### src/rtl/descrambler_pkg.sv
// Shared types, constants and helpers for the LLR descrambler and Gold sequence generator.
package descrambler_pkg;

  typedef enum logic [1:0] {
    StIdle,
    StWarmup,
    StRun
  } state_e;

  localparam int unsigned LfsrW     = 31;
  localparam logic [LfsrW-1:0] X1Init = 31'h1;
  localparam int unsigned NcDefault = 1600;

  // Two's complement negation of a dw-bit value held sign-extended in 32 bits.
  // The most negative value maps to the most positive one instead of overflowing.
  function automatic logic signed [31:0] sat_negate(input logic signed [31:0] val,
                                                    input int unsigned dw);
    logic signed [31:0] min_val;
    min_val = -(32'sd1 <<< (dw - 1));
    if (val == min_val) begin
      return -(min_val + 32'sd1);
    end
    return -val;
  endfunction

endpackage

### src/rtl/gold_seq_gen.sv
// Length-31 Gold sequence generator: two LFSRs x1/x2, bit 0 is the oldest element.
module gold_seq_gen
  import descrambler_pkg::*;
(
  input  logic             clk,
  input  logic             rst,
  input  logic             load,
  input  logic             step,
  input  logic [LfsrW-1:0] x2_init,
  output logic             c
);

  logic [LfsrW-1:0] x1_q, x1_d;
  logic [LfsrW-1:0] x2_q, x2_d;

  // Next LFSR state: load wins over step.
  always_comb begin
    x1_d = x1_q;
    x2_d = x2_q;
    if (load) begin
      x1_d = X1Init;
      x2_d = x2_init;
    end else if (step) begin
      x1_d = {x1_q[3] ^ x1_q[0], x1_q[LfsrW-1:1]};
      x2_d = {x2_q[3] ^ x2_q[2] ^ x2_q[1] ^ x2_q[0], x2_q[LfsrW-1:1]};
    end
  end

  // LFSR state registers.
  always_ff @(posedge clk or posedge rst) begin
    if (rst) begin
      x1_q <= '0;
      x2_q <= '0;
    end else begin
      x1_q <= x1_d;
      x2_q <= x2_d;
    end
  end

  assign c = x1_q[0] ^ x2_q[0];

endmodule

### src/rtl/llr_descrambler.sv
// LLR descrambler: negates each LLR whose Gold sequence bit is 1, with a warm-up
// fast-forward of NC sequence steps after every c_init load.
module llr_descrambler
  import descrambler_pkg::*;
#(
  parameter int unsigned LLR_DW = 8,
  parameter int unsigned NC     = NcDefault
) (
  input  logic              clk_i,
  input  logic              reset_i,
  input  logic [LfsrW-1:0]  c_init_i,
  input  logic              c_init_valid_i,
  input  logic [LLR_DW-1:0] s_axis_in_tdata,
  input  logic [1:0]        s_axis_in_tuser,
  input  logic              s_axis_in_tlast,
  input  logic              s_axis_in_tvalid,
  output logic              s_axis_in_tready,
  output logic [LLR_DW-1:0] m_axis_out_tdata,
  output logic [1:0]        m_axis_out_tuser,
  output logic              m_axis_out_tlast,
  output logic              m_axis_out_tvalid,
  input  logic              m_axis_out_tready,
  output logic              busy_o
);

  // NC=0 still needs a 1-bit counter so the declaration stays legal.
  localparam int unsigned CntW = (NC > 0) ? $clog2(NC + 1) : 1;
  localparam logic [CntW-1:0] CntLast = CntW'(NC - 1);

  state_e            state_q, state_d;
  logic [CntW-1:0]   cnt_q, cnt_d;
  logic              seq_load, seq_step, seq_c;
  logic              in_ready, accept;
  logic [LLR_DW-1:0] out_data_q;
  logic [1:0]        out_user_q;
  logic              out_last_q, out_valid_q;
  logic signed [31:0] llr_ext;
  logic [LLR_DW-1:0] neg_llr, desc_llr;

  gold_seq_gen u_gold_seq_gen (
    .clk     (clk_i),
    .rst     (reset_i),
    .load    (seq_load),
    .step    (seq_step),
    .x2_init (c_init_i),
    .c       (seq_c)
  );

  assign llr_ext  = 32'($signed(s_axis_in_tdata));
  assign neg_llr  = LLR_DW'(sat_negate(llr_ext, LLR_DW));
  assign desc_llr = seq_c ? neg_llr : s_axis_in_tdata;

  // FSM next state, warm-up counting and input handshake; reload overrides everything.
  always_comb begin
    state_d  = state_q;
    cnt_d    = cnt_q;
    seq_load = 1'b0;
    seq_step = 1'b0;
    in_ready = 1'b0;
    accept   = 1'b0;
    if (c_init_valid_i) begin
      seq_load = 1'b1;
      cnt_d    = '0;
      state_d  = (NC == 0) ? StRun : StWarmup;
    end else begin
      unique case (state_q)
        StIdle: begin
        end
        StWarmup: begin
          seq_step = 1'b1;
          cnt_d    = cnt_q + CntW'(1);
          if (cnt_q == CntLast) begin
            state_d = StRun;
          end
        end
        StRun: begin
          in_ready = !out_valid_q || m_axis_out_tready;
          accept   = in_ready && s_axis_in_tvalid;
          if (accept) begin
            seq_step = 1'b1;
            if (s_axis_in_tlast) begin
              state_d = StIdle;
            end
          end
        end
        default: state_d = StIdle;
      endcase
    end
  end

  // FSM state and warm-up counter registers.
  always_ff @(posedge clk_i or posedge reset_i) begin
    if (reset_i) begin
      state_q <= StIdle;
      cnt_q   <= '0;
    end else begin
      state_q <= state_d;
      cnt_q   <= cnt_d;
    end
  end

  // Output register: filled on acceptance, emptied on transfer, otherwise held.
  always_ff @(posedge clk_i or posedge reset_i) begin
    if (reset_i) begin
      out_data_q  <= '0;
      out_user_q  <= '0;
      out_last_q  <= 1'b0;
      out_valid_q <= 1'b0;
    end else if (accept) begin
      out_data_q  <= desc_llr;
      out_user_q  <= s_axis_in_tuser;
      out_last_q  <= s_axis_in_tlast;
      out_valid_q <= 1'b1;
    end else if (m_axis_out_tready) begin
      out_valid_q <= 1'b0;
    end
  end

  assign s_axis_in_tready  = in_ready;
  assign m_axis_out_tdata  = out_data_q;
  assign m_axis_out_tuser  = out_user_q;
  assign m_axis_out_tlast  = out_last_q;
  assign m_axis_out_tvalid = out_valid_q;
  assign busy_o            = (state_q == StWarmup) || (state_q == StRun);

endmodule
### config.mk
export PLATFORM = asap7
export DESIGN_NAME = llr_descrambler
export DESIGN_NICKNAME = d
export VERILOG_FILES = /design/src/rtl/descrambler_pkg.sv /design/src/rtl/gold_seq_gen.sv /design/src/rtl/llr_descrambler.sv
export SDC_FILE = /design/constraint.sdc
export NUM_CORES = 1
export LEC_CHECK = 0
export BUFFER_PORTS_ARGS = -buffer_cell BUFx2_ASAP7_75t_R
export CORE_MARGIN = 2
export CORE_UTILIZATION = 30
export CORNER = BC
export DETAILED_ROUTE_END_ITERATION = 10
export PLACE_DENSITY = 0.53
export SETUP_SLACK_MARGIN = 10.0
export SKIP_CTS_REPAIR_TIMING = 1
export SLEW_MARGIN = 10
export SYNTH_ARGS = -nofsm -noshare
export SYNTH_HDL_FRONTEND = slang
export SYNTH_HIERARCHICAL = 1
export SYNTH_MINIMUM_KEEP_SIZE = 0
export SYNTH_SLANG_ARGS = --single-unit
### constraint.sdc
# times in ps, capacitances in fF
create_clock -name clk_i -period 200 [get_ports clk_i]
set_input_delay 20 -clock clk_i [delete_from_list [all_inputs] [get_ports clk_i]]
set_output_delay 20 -clock clk_i [all_outputs]
set_load 2 [all_outputs]
==> results.md, run 1 <==
* Most frequent cells in the layout: BUFx2, DFFASRHQNx1, TIEHIx1, INVx1, OA211x2
* Vias in the first global route at 4093
* Tot Pwr at 1.30 mW
* Final WL at 1.40 mm
* First-pass GRT wire length at 2.05 mm
* Top FF cell, synth: DFFASRHQNx1
* Routed M2 length at 566 um
* Yosys warns at 33
* Hold Vio Cnt, Final at 0
* Top cell by count, worst path: AO21x2
* Worst r2r path cells at 8
* Max Cap Viol at 0
* Seq pwr share at 42.4%
* Cell Rows at 54
* Switch share at 30.8%
* Final HPWL DP at 902 um
* Sink Count at 87
* Diode count at 0
* Most common cell after layout, fill and taps aside: BUFx2
* H-tree Lvls at 3
* Longest Clk Path Bufs at 2
* Crit path launch type: flip-flop
* Tmin final at 205 ps
* Worst path cell trace: OR2x2 > AND5x2 > AO21x2 > BUFx6f > BUFx12f > NAND2x1 > OA211x2 > AO21x2
* Worst slew pin tran at 84.2 ps
* Initial drt markers at 169
* Clock latency on the worst-skew pair at 49 ps
* Critical Path End Type: flip-flop
* Starting density of the core at 30.5%
* Register area at 33.0 sq um
* Hold crit path type: in2reg
* Hold depth at 4
* Hold path startpoint: s_axis_in_tvalid
* Min-Delay Endpoint: m_axis_out_tvalid$_DFFE_PP0P_
* Area grow syn2layout at 35.0%
* Post-synth ARST share at 100%
* CTS tree: done
* Global Route M2 Usage at 9.81%
* Syn avg cell area at 0.150 sq um
* Via count at 4807
* FILL cells at 1051
* Clock network power share at 32.6%
* RSZ-0062 raised after global routing: yes
* GPL Wtd Cong at 0.527
* # setup viols final at 29
* WP buf/inv at 2
* Final period util at 102%
* I/O Buffers at 60
* Largest net degree at the start of global routing at 40
* Lkg Pwr at 45.7 nW
* Root buf cell: BUFx4
* GRT M4 Usage at 2.71%
* Initial DRT Pass Iterations at 4
* Final net count at 734
* Worst Slack Setup Final at -4.64 ps
* Clock Pin Slew Worst Setup and Hold Paths at 18 ps
* Violated checks: negative setup slack
* Status: finished with violations
* Internal power at 0.901 mW
* Peak VDD IR at 4080 uV
* ANT nets after route at 0
* Power density cells at 14800 mW/mm^2
* Multi-input logic area at 27.6 sq um
* Avg WL per Cell at 1.75 um
* DR WL M3 at 646 um
* Vias per cell at 6.01
* #FFs+latches synth at 87
* Psw at 0.400 mW
* Worst path top cell family by delay: compound AO/OA/AOI/OAI gates
* Crit Path Category: reg2reg
* Reg2reg start: m_axis_out_tvalid$_DFFE_PP0P_
* Layout cell share with drive strength beyond 1 at 49.1%
* M3 usage at 8.07%
* Non-Filler Instances at 800
* Global route hottest layer: M2
* CP max FO at 7
* Total grt overflow at 0
* Die H at 18.8 um
* Top Ports at 61
* Combinational power share at 25.0%
* Crit-path max cell delay at 45 ps
* Cell Area, Synth at 65.4 sq um
* CORE AREA at 214 sq um
* Relative slew slack at 73.7%
* Post-synth cell types at 37
* Arrival time of the worst setup path at 240 ps
* CTS buffer count at 9
* Register area share after synthesis at 50.5%
* Slew Limit Fails at 0
* Die Area at 352 sq um
* RR Endpoint: u_gold_seq_gen/x2_q[7]$_DFFE_PP0P_
* WL M4 at 140 um
* DIE WIDTH at 18.8 um
* Final Skew at 3.36 ps
* Worst EP required at 235 ps
* Achievable Freq at 4890 MHz
* Gate Count Post-Synth at 437
* Drt drc at 0
* Placed insts at 689
* Cell with the largest stage delay on the worst path: DFFASRHQNx1
* Worst R2R Setup Slack at -5 ps
* Total GRT Usage at 4.46%
-- registers in the layout, indices dropped and copies added, names as in the netlist --
signal and count:
u_gold_seq_gen/x1_q 31, m_axis_out_tlast 1, m_axis_out_tdata 8, m_axis_out_tvalid 1, u_gold_seq_gen/x2_q 31, cnt_q 11, state_q 2, m_axis_out_tuser 2
-- metal layers --
metal | vias up | share of wire, %
M3 | 205 | 46
M5 | 0 | 3.4
M4 | 36 | 10
M6 | 0 | 0
M2 | 2696 | 40
M1 | 1870 | -
M7 | - | 0
-- cells in the mapped netlist, types with 2 or more instances --
cell,number,area [sq um]
AND2x2,8,0.700
XOR2x2,7,1.12
NAND2x1,68,5.95
XNOR2x2,7,1.12
OR2x2,4,0.350
AOI22x1,5,0.729
OR3x1,7,0.612
NOR2x1,2,0.175
BUFx3,6,0.525
OA211x2,62,7.23
AND4x1,2,0.204
TIEHIx1,2,0.0875
BUFx12f,2,0.525
DFFASRHQNx1,87,33.0
AOI21x1,2,0.233
OR4x1,8,0.816
AO21x1,15,1.31
AND3x1,7,0.612
INVx1,70,3.06
OAI21x1,6,0.700
BUFx2,18,1.31
OA21x2,8,0.816
AO21x2,20,2.04
-- worst reg2reg max path, stage by stage (launching register included) --
cell and delay, ps:
DFFASRHQNx1 45, OR2x2 21, AND5x2 24, AO21x2 25, BUFx6f 17, BUFx12f 16
NAND2x1 11, OA211x2 20, AO21x2 13
-- layout make-up --
type	instances	area share, %
tap	108	3.57
inverter	72	3.70
clock buffer	14	1.87
tie	87	4.31
multi-input combinational	250	31.3
sequential	87	37.4
clock inverter	2	0.165
timing repair buffer	180	17.7
-- how the worst max path moves through the flow --
stage / start / end / slack, ps / depth (start not counted)
2_1_floorplan: state_q[1]$_DFFE_PP0P_ / u_gold_seq_gen/x2_q[10]$_DFFE_PP0P_ / -15 / 8
3_3_place_gp: m_axis_out_tvalid$_DFFE_PP0P_ / u_gold_seq_gen/x2_q[20]$_DFFE_PP0P_ / 0.9 / 7
3_5_place_dp: m_axis_out_tvalid$_DFFE_PP0P_ / u_gold_seq_gen/x2_q[19]$_DFFE_PP0P_ / -1 / 7
4_1_cts: m_axis_out_tvalid$_DFFE_PP0P_ / u_gold_seq_gen/x2_q[19]$_DFFE_PP0P_ / -5 / 7
5_1_grt: m_axis_out_tvalid$_DFFE_PP0P_ / u_gold_seq_gen/x2_q[7]$_DFFE_PP0P_ / -10 / 8
6_report: m_axis_out_tvalid$_DFFE_PP0P_ / u_gold_seq_gen/x2_q[7]$_DFFE_PP0P_ / -5 / 8
-- power by group through the flow --
| stage | Clock (mW) | Sequential [mW] | Combinational, mW |
|---|---|---|---|
| finish | 0.424 | 0.552 | 0.325 |
| global route | 0.453 | 0.554 | 0.341 |
| CTS | 0.432 | 0.548 | 0.263 |
| detailed placement | 0 | 0.561 | 0.262 |
| global placement | 0 | 0.561 | 0.260 |
| floorplan | 0 | 0.560 | 0.222 |
-- logic make-up (layout without fill, tap and decap cells) --
group,Yosys count,after routing,synth area share [%]
AO/OA/AOI/OAI,124,125,21.6
XOR/XNOR,14,14,3.44
buffers and inverters,99,268,8.72
flip-flops,87,87,50.5
other,2,87,0.134
AND/OR/NAND/NOR,111,111,15.6
-- metrics by stage --
stage | TNS (ps) | util (%) | setup WS [ps] | instance area (sq um) | hold WS (ps)
floorplan | -686 | - | -15.4 | 69.3 | 20.4
global placement | 0 | 35.8 | 0.905 | 76.7 | 33.8
detailed placement | -2.13 | 35.8 | -1.29 | 76.7 | 34.1
CTS | -74.6 | 36.7 | -4.94 | 78.5 | -20.6
global route | -279 | 41.2 | -10.3 | 88.2 | 0.950
finish | -56.5 | 41.2 | -4.64 | 88.2 | 4.00
No activity file was read; power rests on OpenSTA's default activity.
==> run 2: changes to the inputs <==
SKIP_LAST_GASP = 1   (was default)
==> run 2 against run 1 <==
  * The flow still finishes with violations (negative setup slack)
  * Maximum frequency about the same
  * Cell count stayed put
  * Setup slack gained 0.17 ps
  * Global-route usage is the same
  * Sequential power hardly changed
  * Hold slack about the same
  * Non-clock buffer count stayed put
  * Die area did not move
  * Clock skew increased by 0.12 ps
  * Critical endpoint unchanged
  * Largest power group unchanged
  * Highest routed layer unchanged
==> results.md, run 2 (synthesized netlist as in run 1, its figures left out) <==
* Layout cell share with drive strength beyond 1 at 49.1% (unchanged)
* Total grt overflow at 0 (unchanged)
* DIE WIDTH at 18.8 um (unchanged)
* Vias in the first global route at 4093 (unchanged)
* Tot Pwr at 1.30 mW (-0.16%)
* First-pass GRT wire length at 2.05 mm (unchanged)
* Die H at 18.8 um (unchanged)
* Top Registers: u_gold_seq_gen/x1_q x31, u_gold_seq_gen/x2_q x31, cnt_q x11
* Worst r2r path cells at 8 (unchanged)
* Top Ports at 61 (unchanged)
* Hold crit path type: in2reg
* Crit path launch type: flip-flop
* FILL cells at 1052 (+0.095%)
* Critical Path End Type: flip-flop
* Peak VDD IR at 4080 uV (about the same)
* Root buf cell: BUFx4
* Post-DP Area at 76.7 sq um (unchanged)
* Tmin final at 204 ps (-0.171 ps)
* Starting density of the core at 30.5% (unchanged)
* ANT nets after route at 0 (unchanged)
* Hold Vio Cnt, Final at 0 (unchanged)
* Area grow syn2layout at 34.8%
* Most common cell after layout, fill and taps aside: BUFx2
* Most frequent cells in the layout: BUFx2, DFFASRHQNx1, TIEHIx1, INVx1, OA211x2
* Worst path top cell family by delay: compound AO/OA/AOI/OAI gates
* Clock Pin Slew Worst Setup and Hold Paths at 18 ps (about the same)
* GPL Wtd Cong at 0.527 (unchanged)
* Power density cells at 14700 mW/mm^2 (about the same)
* Cell with the largest stage delay on the worst path: DFFASRHQNx1
* Vias per cell at 6.01 (unchanged)
* Diode count at 0 (unchanged)
* Avg WL per Cell at 1.75 um (-0.29%)
* Top cell by count, worst path: BUFx6f
* Initial DRT Pass Iterations at 4 (unchanged)
* Final period util at 102% (about the same)
* Final Skew at 3.48 ps (+0.121 ps)
* Hold depth at 4 (unchanged)
* CORE AREA at 214 sq um (unchanged)
* Lkg Pwr at 45.5 nW (-0.28%)
* Worst slew pin tran at 81.1 ps (-3.08 ps)
* WL M4 at 145 um (+3.6%)
* Final net count at 734 (unchanged)
* RR Endpoint: u_gold_seq_gen/x2_q[7]$_DFFE_PP0P_
* CTS buffer count at 9 (unchanged)
* CP max FO at 7 (unchanged)
* Longest Clk Path Bufs at 2 (unchanged)
* RSZ-0062 raised after global routing: yes
* H-tree Lvls at 3 (unchanged)
* Relative slew slack at 74.6% (+0.96 points)
* Worst EP required at 244 ps (+9 ps)
* Via count at 4807 (unchanged)
* Violated checks: negative setup slack
* Achievable Freq at 4890 MHz (about the same)
* WP buf/inv at 3 (+1)
* Die Area at 352 sq um (unchanged)
* Worst Slack Setup Final at -4.47 ps (+0.171 ps)
* Final WL at 1.40 mm (-0.29%)
* DR WL M3 at 640 um (-0.93%)
* Max Cap Viol at 0 (unchanged)
* Drt drc at 0 (unchanged)
* Hold path startpoint: s_axis_in_tvalid
* Final HPWL DP at 902 um (unchanged)
* Worst R2R Setup Slack at -4 ps (about the same)
* CTS tree: done
* Initial drt markers at 156 (-7.7%)
* CP startpoint: m_axis_out_tvalid$_DFFE_PP0P_
* Arrival time of the worst setup path at 249 ps (+9 ps)
* Clock latency on the worst-skew pair at 49 ps (about the same)
* Crit-path max cell delay at 45 ps (about the same)
* Slew Limit Fails at 0 (unchanged)
* Status: finished with violations
* Total GRT Usage at 4.46% (unchanged)
* Cell Rows at 54 (unchanged)
* Worst path cell trace: OR2x2 > AND5x2 > AO21x2 > BUFx6f > BUFx6f > BUFx6f > OA211x2 > AO21x2
* Sink Count at 87 (unchanged)
* Routed M2 length at 560 um (-1.1%)
* Final core occ at 41.1% (-0.054 points)
* Min-Delay Endpoint: m_axis_out_tvalid$_DFFE_PP0P_
* I/O Buffers at 60 (unchanged)
* Reg2reg start: m_axis_out_tvalid$_DFFE_PP0P_
* Crit Path Category: reg2reg
* Largest net degree at the start of global routing at 40 (unchanged)
* # setup viols final at 31 (+6.9%)
* Design Area, Final at 88.1 sq um (-0.13%)
## run 2: area by class of cell
type / count / area, sq um / share of cell area (%)
clock inverters: 2 / 0.146 / 0.165
inverters: 72 / 3.27 / 3.71
repair buffers: 180 / 15.5 / 17.6
multi-input cells: 250 / 27.6 / 31.3
clock buffers: 14 / 1.65 / 1.87
tie cells: 87 / 3.81 / 4.32
well taps: 108 / 3.15 / 3.57
flip-flops and latches: 87 / 33.0 / 37.4
## run 2: per-layer routing
metal | vias up | track usage [%] | share of wire [%]
M7 | - | 0 | 0
M6 | 0 | 0 | 0
M5 | 0 | 1.43 | 3.6
M4 | 36 | 2.71 | 10
M3 | 210 | 8.07 | 46
M2 | 2691 | 9.81 | 40
M1 | 1870 | - | -
## run 2: how the worst max path moves through the flow
stage | depth (start not counted) | end
2_1_floorplan | 8 | u_gold_seq_gen/x2_q[10]$_DFFE_PP0P_
3_3_place_gp | 7 | u_gold_seq_gen/x2_q[20]$_DFFE_PP0P_
3_5_place_dp | 7 | u_gold_seq_gen/x2_q[19]$_DFFE_PP0P_
4_1_cts | 7 | u_gold_seq_gen/x2_q[19]$_DFFE_PP0P_
5_1_grt | 8 | u_gold_seq_gen/x2_q[7]$_DFFE_PP0P_
6_report | 8 | u_gold_seq_gen/x2_q[7]$_DFFE_PP0P_
## run 2: tightest hold or removal path, delay by kind of cell
kind | cells | cell delay, ps
compound gates | 1 | 6
buf+inv | 1 | 12
simple gates | 2 | 26
## run 2: per-stage QoR
stage / hold slack (ps) / setup TNS [ps] / std cells / worst slack, ps
CTS: -20.6 / -74.6 / 705 / -4.94
global route: 0.950 / -288 / 800 / -10.4
finish: 4.02 / -61.8 / 800 / -4.47
detailed placement: 34.1 / -2.13 / 689 / -1.29
floorplan: 20.4 / -686 / 522 / -15.4
global placement: 33.8 / 0 / 689 / 0.905
## run 2: power breakdown
part           switching (mW)  internal, mW
logic                   0.144         0.181
clock network           0.220         0.204
registers              0.0359         0.516
total                   0.399         0.900
==> run 3: changes to the inputs <==
BUFFER_PORTS_ARGS = -buffer_cell BUFx4_ASAP7_75t_R   (was -buffer_cell BUFx2_ASAP7_75t_R)
RECOVER_POWER = 25   (was default)
==> run 3 against run 2 <==
  * The flow now finishes without violations
  * Flip-flop and latch count unchanged
  * Hold slack got worse by 1.8 ps
  * Critical path type unchanged
  * Maximum frequency is 3.3% higher
  * Sequential share of layout area is 0.062 points higher
  * Register-to-register slack improved by 7 ps
  * Global-route usage barely moved
  * Clock power shrank 11%
==> results.md, run 3 (synthesized netlist as in run 1, its figures left out) <==
* CTS tree: done
* Initial DRT Pass Iterations at 3 (-1)
* Worst slew pin tran at 169 ps (+87.4 ps)
* Final net count at 732 (-0.27%)
* Power density cells at 14200 mW/mm^2 (-3.7%)
* Arrival time of the worst setup path at 234 ps (-15 ps)
* FILL cells at 1064 (+1.1%)
* Starting density of the core at 30.5% (unchanged)
* Post-DP Area at 78.9 sq um (+2.8%)
* ANT nets after route at 0 (unchanged)
* Diode count at 0 (unchanged)
* DIE WIDTH at 18.8 um (unchanged)
* CORE AREA at 214 sq um (unchanged)
* Initial drt markers at 171 (+9.6%)
* Slew Limit Fails at 0 (unchanged)
* Layout cell share with drive strength beyond 1 at 47.0% (-2.1 points)
* CP max FO at 6 (-1)
* Place WS at 0.551 ps (+1.84 ps)
* Hold crit path type: in2reg
* Hold depth at 4 (unchanged)
* Total GRT Usage at 4.48% (+0.025 points)
* Most frequent cells in the layout: DFFASRHQNx1, TIEHIx1, BUFx2, INVx1, BUFx4
* H-tree Lvls at 3 (unchanged)
* Worst r2r path cells at 7 (-1)
* GPL Wtd Cong at 0.529 (+0.34%)
* Die H at 18.8 um (unchanged)
* Worst Slack Setup Final at 2.05 ps (+6.53 ps)
* Final HPWL DP at 904 um (+0.22%)
* Critical Path End Type: flip-flop
* Design Area, Final at 88.0 sq um (-0.17%)
* First-pass GRT wire length at 2.05 mm (+0.20%)
* Status: finished, final reports clean
* Die Area at 352 sq um (unchanged)
* I/O Buffers at 60 (unchanged)
* Max Cap Viol at 0 (unchanged)
* Clock Pin Slew Worst Setup and Hold Paths at 21 ps (+2 ps)
* Achievable Freq at 5050 MHz (+3.3%)
* RSZ-0062 raised after global routing: yes
* Sink Count at 87 (unchanged)
* Peak VDD IR at 3810 uV (-6.4%)
* Top Registers: u_gold_seq_gen/x1_q x31, u_gold_seq_gen/x2_q x31, cnt_q x11
* Via count at 4820 (+0.27%)
* Area grow syn2layout at 34.6%
* Largest net degree at the start of global routing at 36 (-10%)
* Final core occ at 41.1% (-0.068 points)
* Cell Rows at 54 (unchanged)
* Drt drc at 0 (unchanged)
* Setup TNS Final at 0 ps (+61.8 ps)
* Placed insts at 692 (+0.44%)
* CTS buffer count at 9 (unchanged)
* Final WL at 1.41 mm (+0.79%)
* Worst EP required at 236 ps (-9 ps)
* Clock latency on the worst-skew pair at 50 ps (about the same)
* Root buf cell: BUFx4
* # setup viols final at 0 (-100%)
* Crit path launch type: flip-flop
* Vias in the first global route at 4216 (+3.0%)
* Avg WL per Cell at 1.77 um (+1.2%)
* Top Ports at 61 (unchanged)
* Hold Vio Cnt, Final at 0 (unchanged)
* Vias per cell at 6.05 (+0.65%)
* Tmin final at 198 ps (-6.53 ps)
* Total grt overflow at 0 (unchanged)
* Crit Path Category: reg2reg
* Relative slew slack at 47.3% (-27 points)
* Non-Filler Instances at 797 (-0.38%)
* Final Skew at 4.05 ps (+0.570 ps)
* Final period util at 99.0% (-3.3 points)
* Longest Clk Path Bufs at 2 (unchanged)
* Lkg Pwr at 45.9 nW (+0.73%)
[run 3: per-layer routing]
metal	GRT usage, %	vias up	routed length [um]
M1	-	1867	-
M2	9.51	2700	569
M3	8.52	218	665
M4	2.78	35	125
M5	1.23	0	49
M6	0	0	0
M7	0	-	0
[run 3: report_power, final]
part	total (mW)	internal (mW)	switching, mW
Sequential	0.548	0.516	0.0326
Clock	0.377	0.145	0.232
Combinational	0.324	0.184	0.140
[run 3: area by class of cell]
class,count,area (sq um),area share [%]
flip-flops and latches,87,33.0,37.5
multi-input cells,251,27.0,30.7
repair buffers,177,16.2,18.5
tie cells,87,3.81,4.33
inverters,72,3.24,3.68
well taps,108,3.15,3.58
clock buffers,10,1.09,1.24
clock inverters,5,0.408,0.464
[run 3: stage by stage]
stage                     hold slack, ps  total power, mW
after global placement              38.7            0.837
after floorplan                     20.4            0.782
final                               2.20             1.25
after global routing                1.58             1.30
after CTS                          -15.5             1.21
after detailed placement            38.5            0.839
[run 3: critical path, stage by stage (launching register included)]
cell	delay, ps
DFFASRHQNx1	50
BUFx3	18
AND5x2	21
AO21x2	28
BUFx6f	20
BUFx3	16
NAND2x1	9
OA211x2	20
[run 3: worst paths after layout]
check / startpoint / to / slack (ps)
worst max-delay path: state_q[0]$_DFFE_PP0P_ / u_gold_seq_gen/x1_q[20]$_DFFE_PP0P_ / 2
worst min-delay path: c_init_i[30] / u_gold_seq_gen/x2_q[30]$_DFFE_PP0P_ / 2
min in group asynchronous: reset_i / cnt_q[5]$_DFFE_PP0P_ / 14
worst max register to register: state_q[0]$_DFFE_PP0P_ / u_gold_seq_gen/x1_q[20]$_DFFE_PP0P_ / 2
max in group asynchronous: reset_i / u_gold_seq_gen/x2_q[24]$_DFFE_PP0P_ / 93
worst min register to register: m_axis_out_tdata[3]$_DFFE_PP0P_ / m_axis_out_tdata[3]$_DFFE_PP0P_ / 39
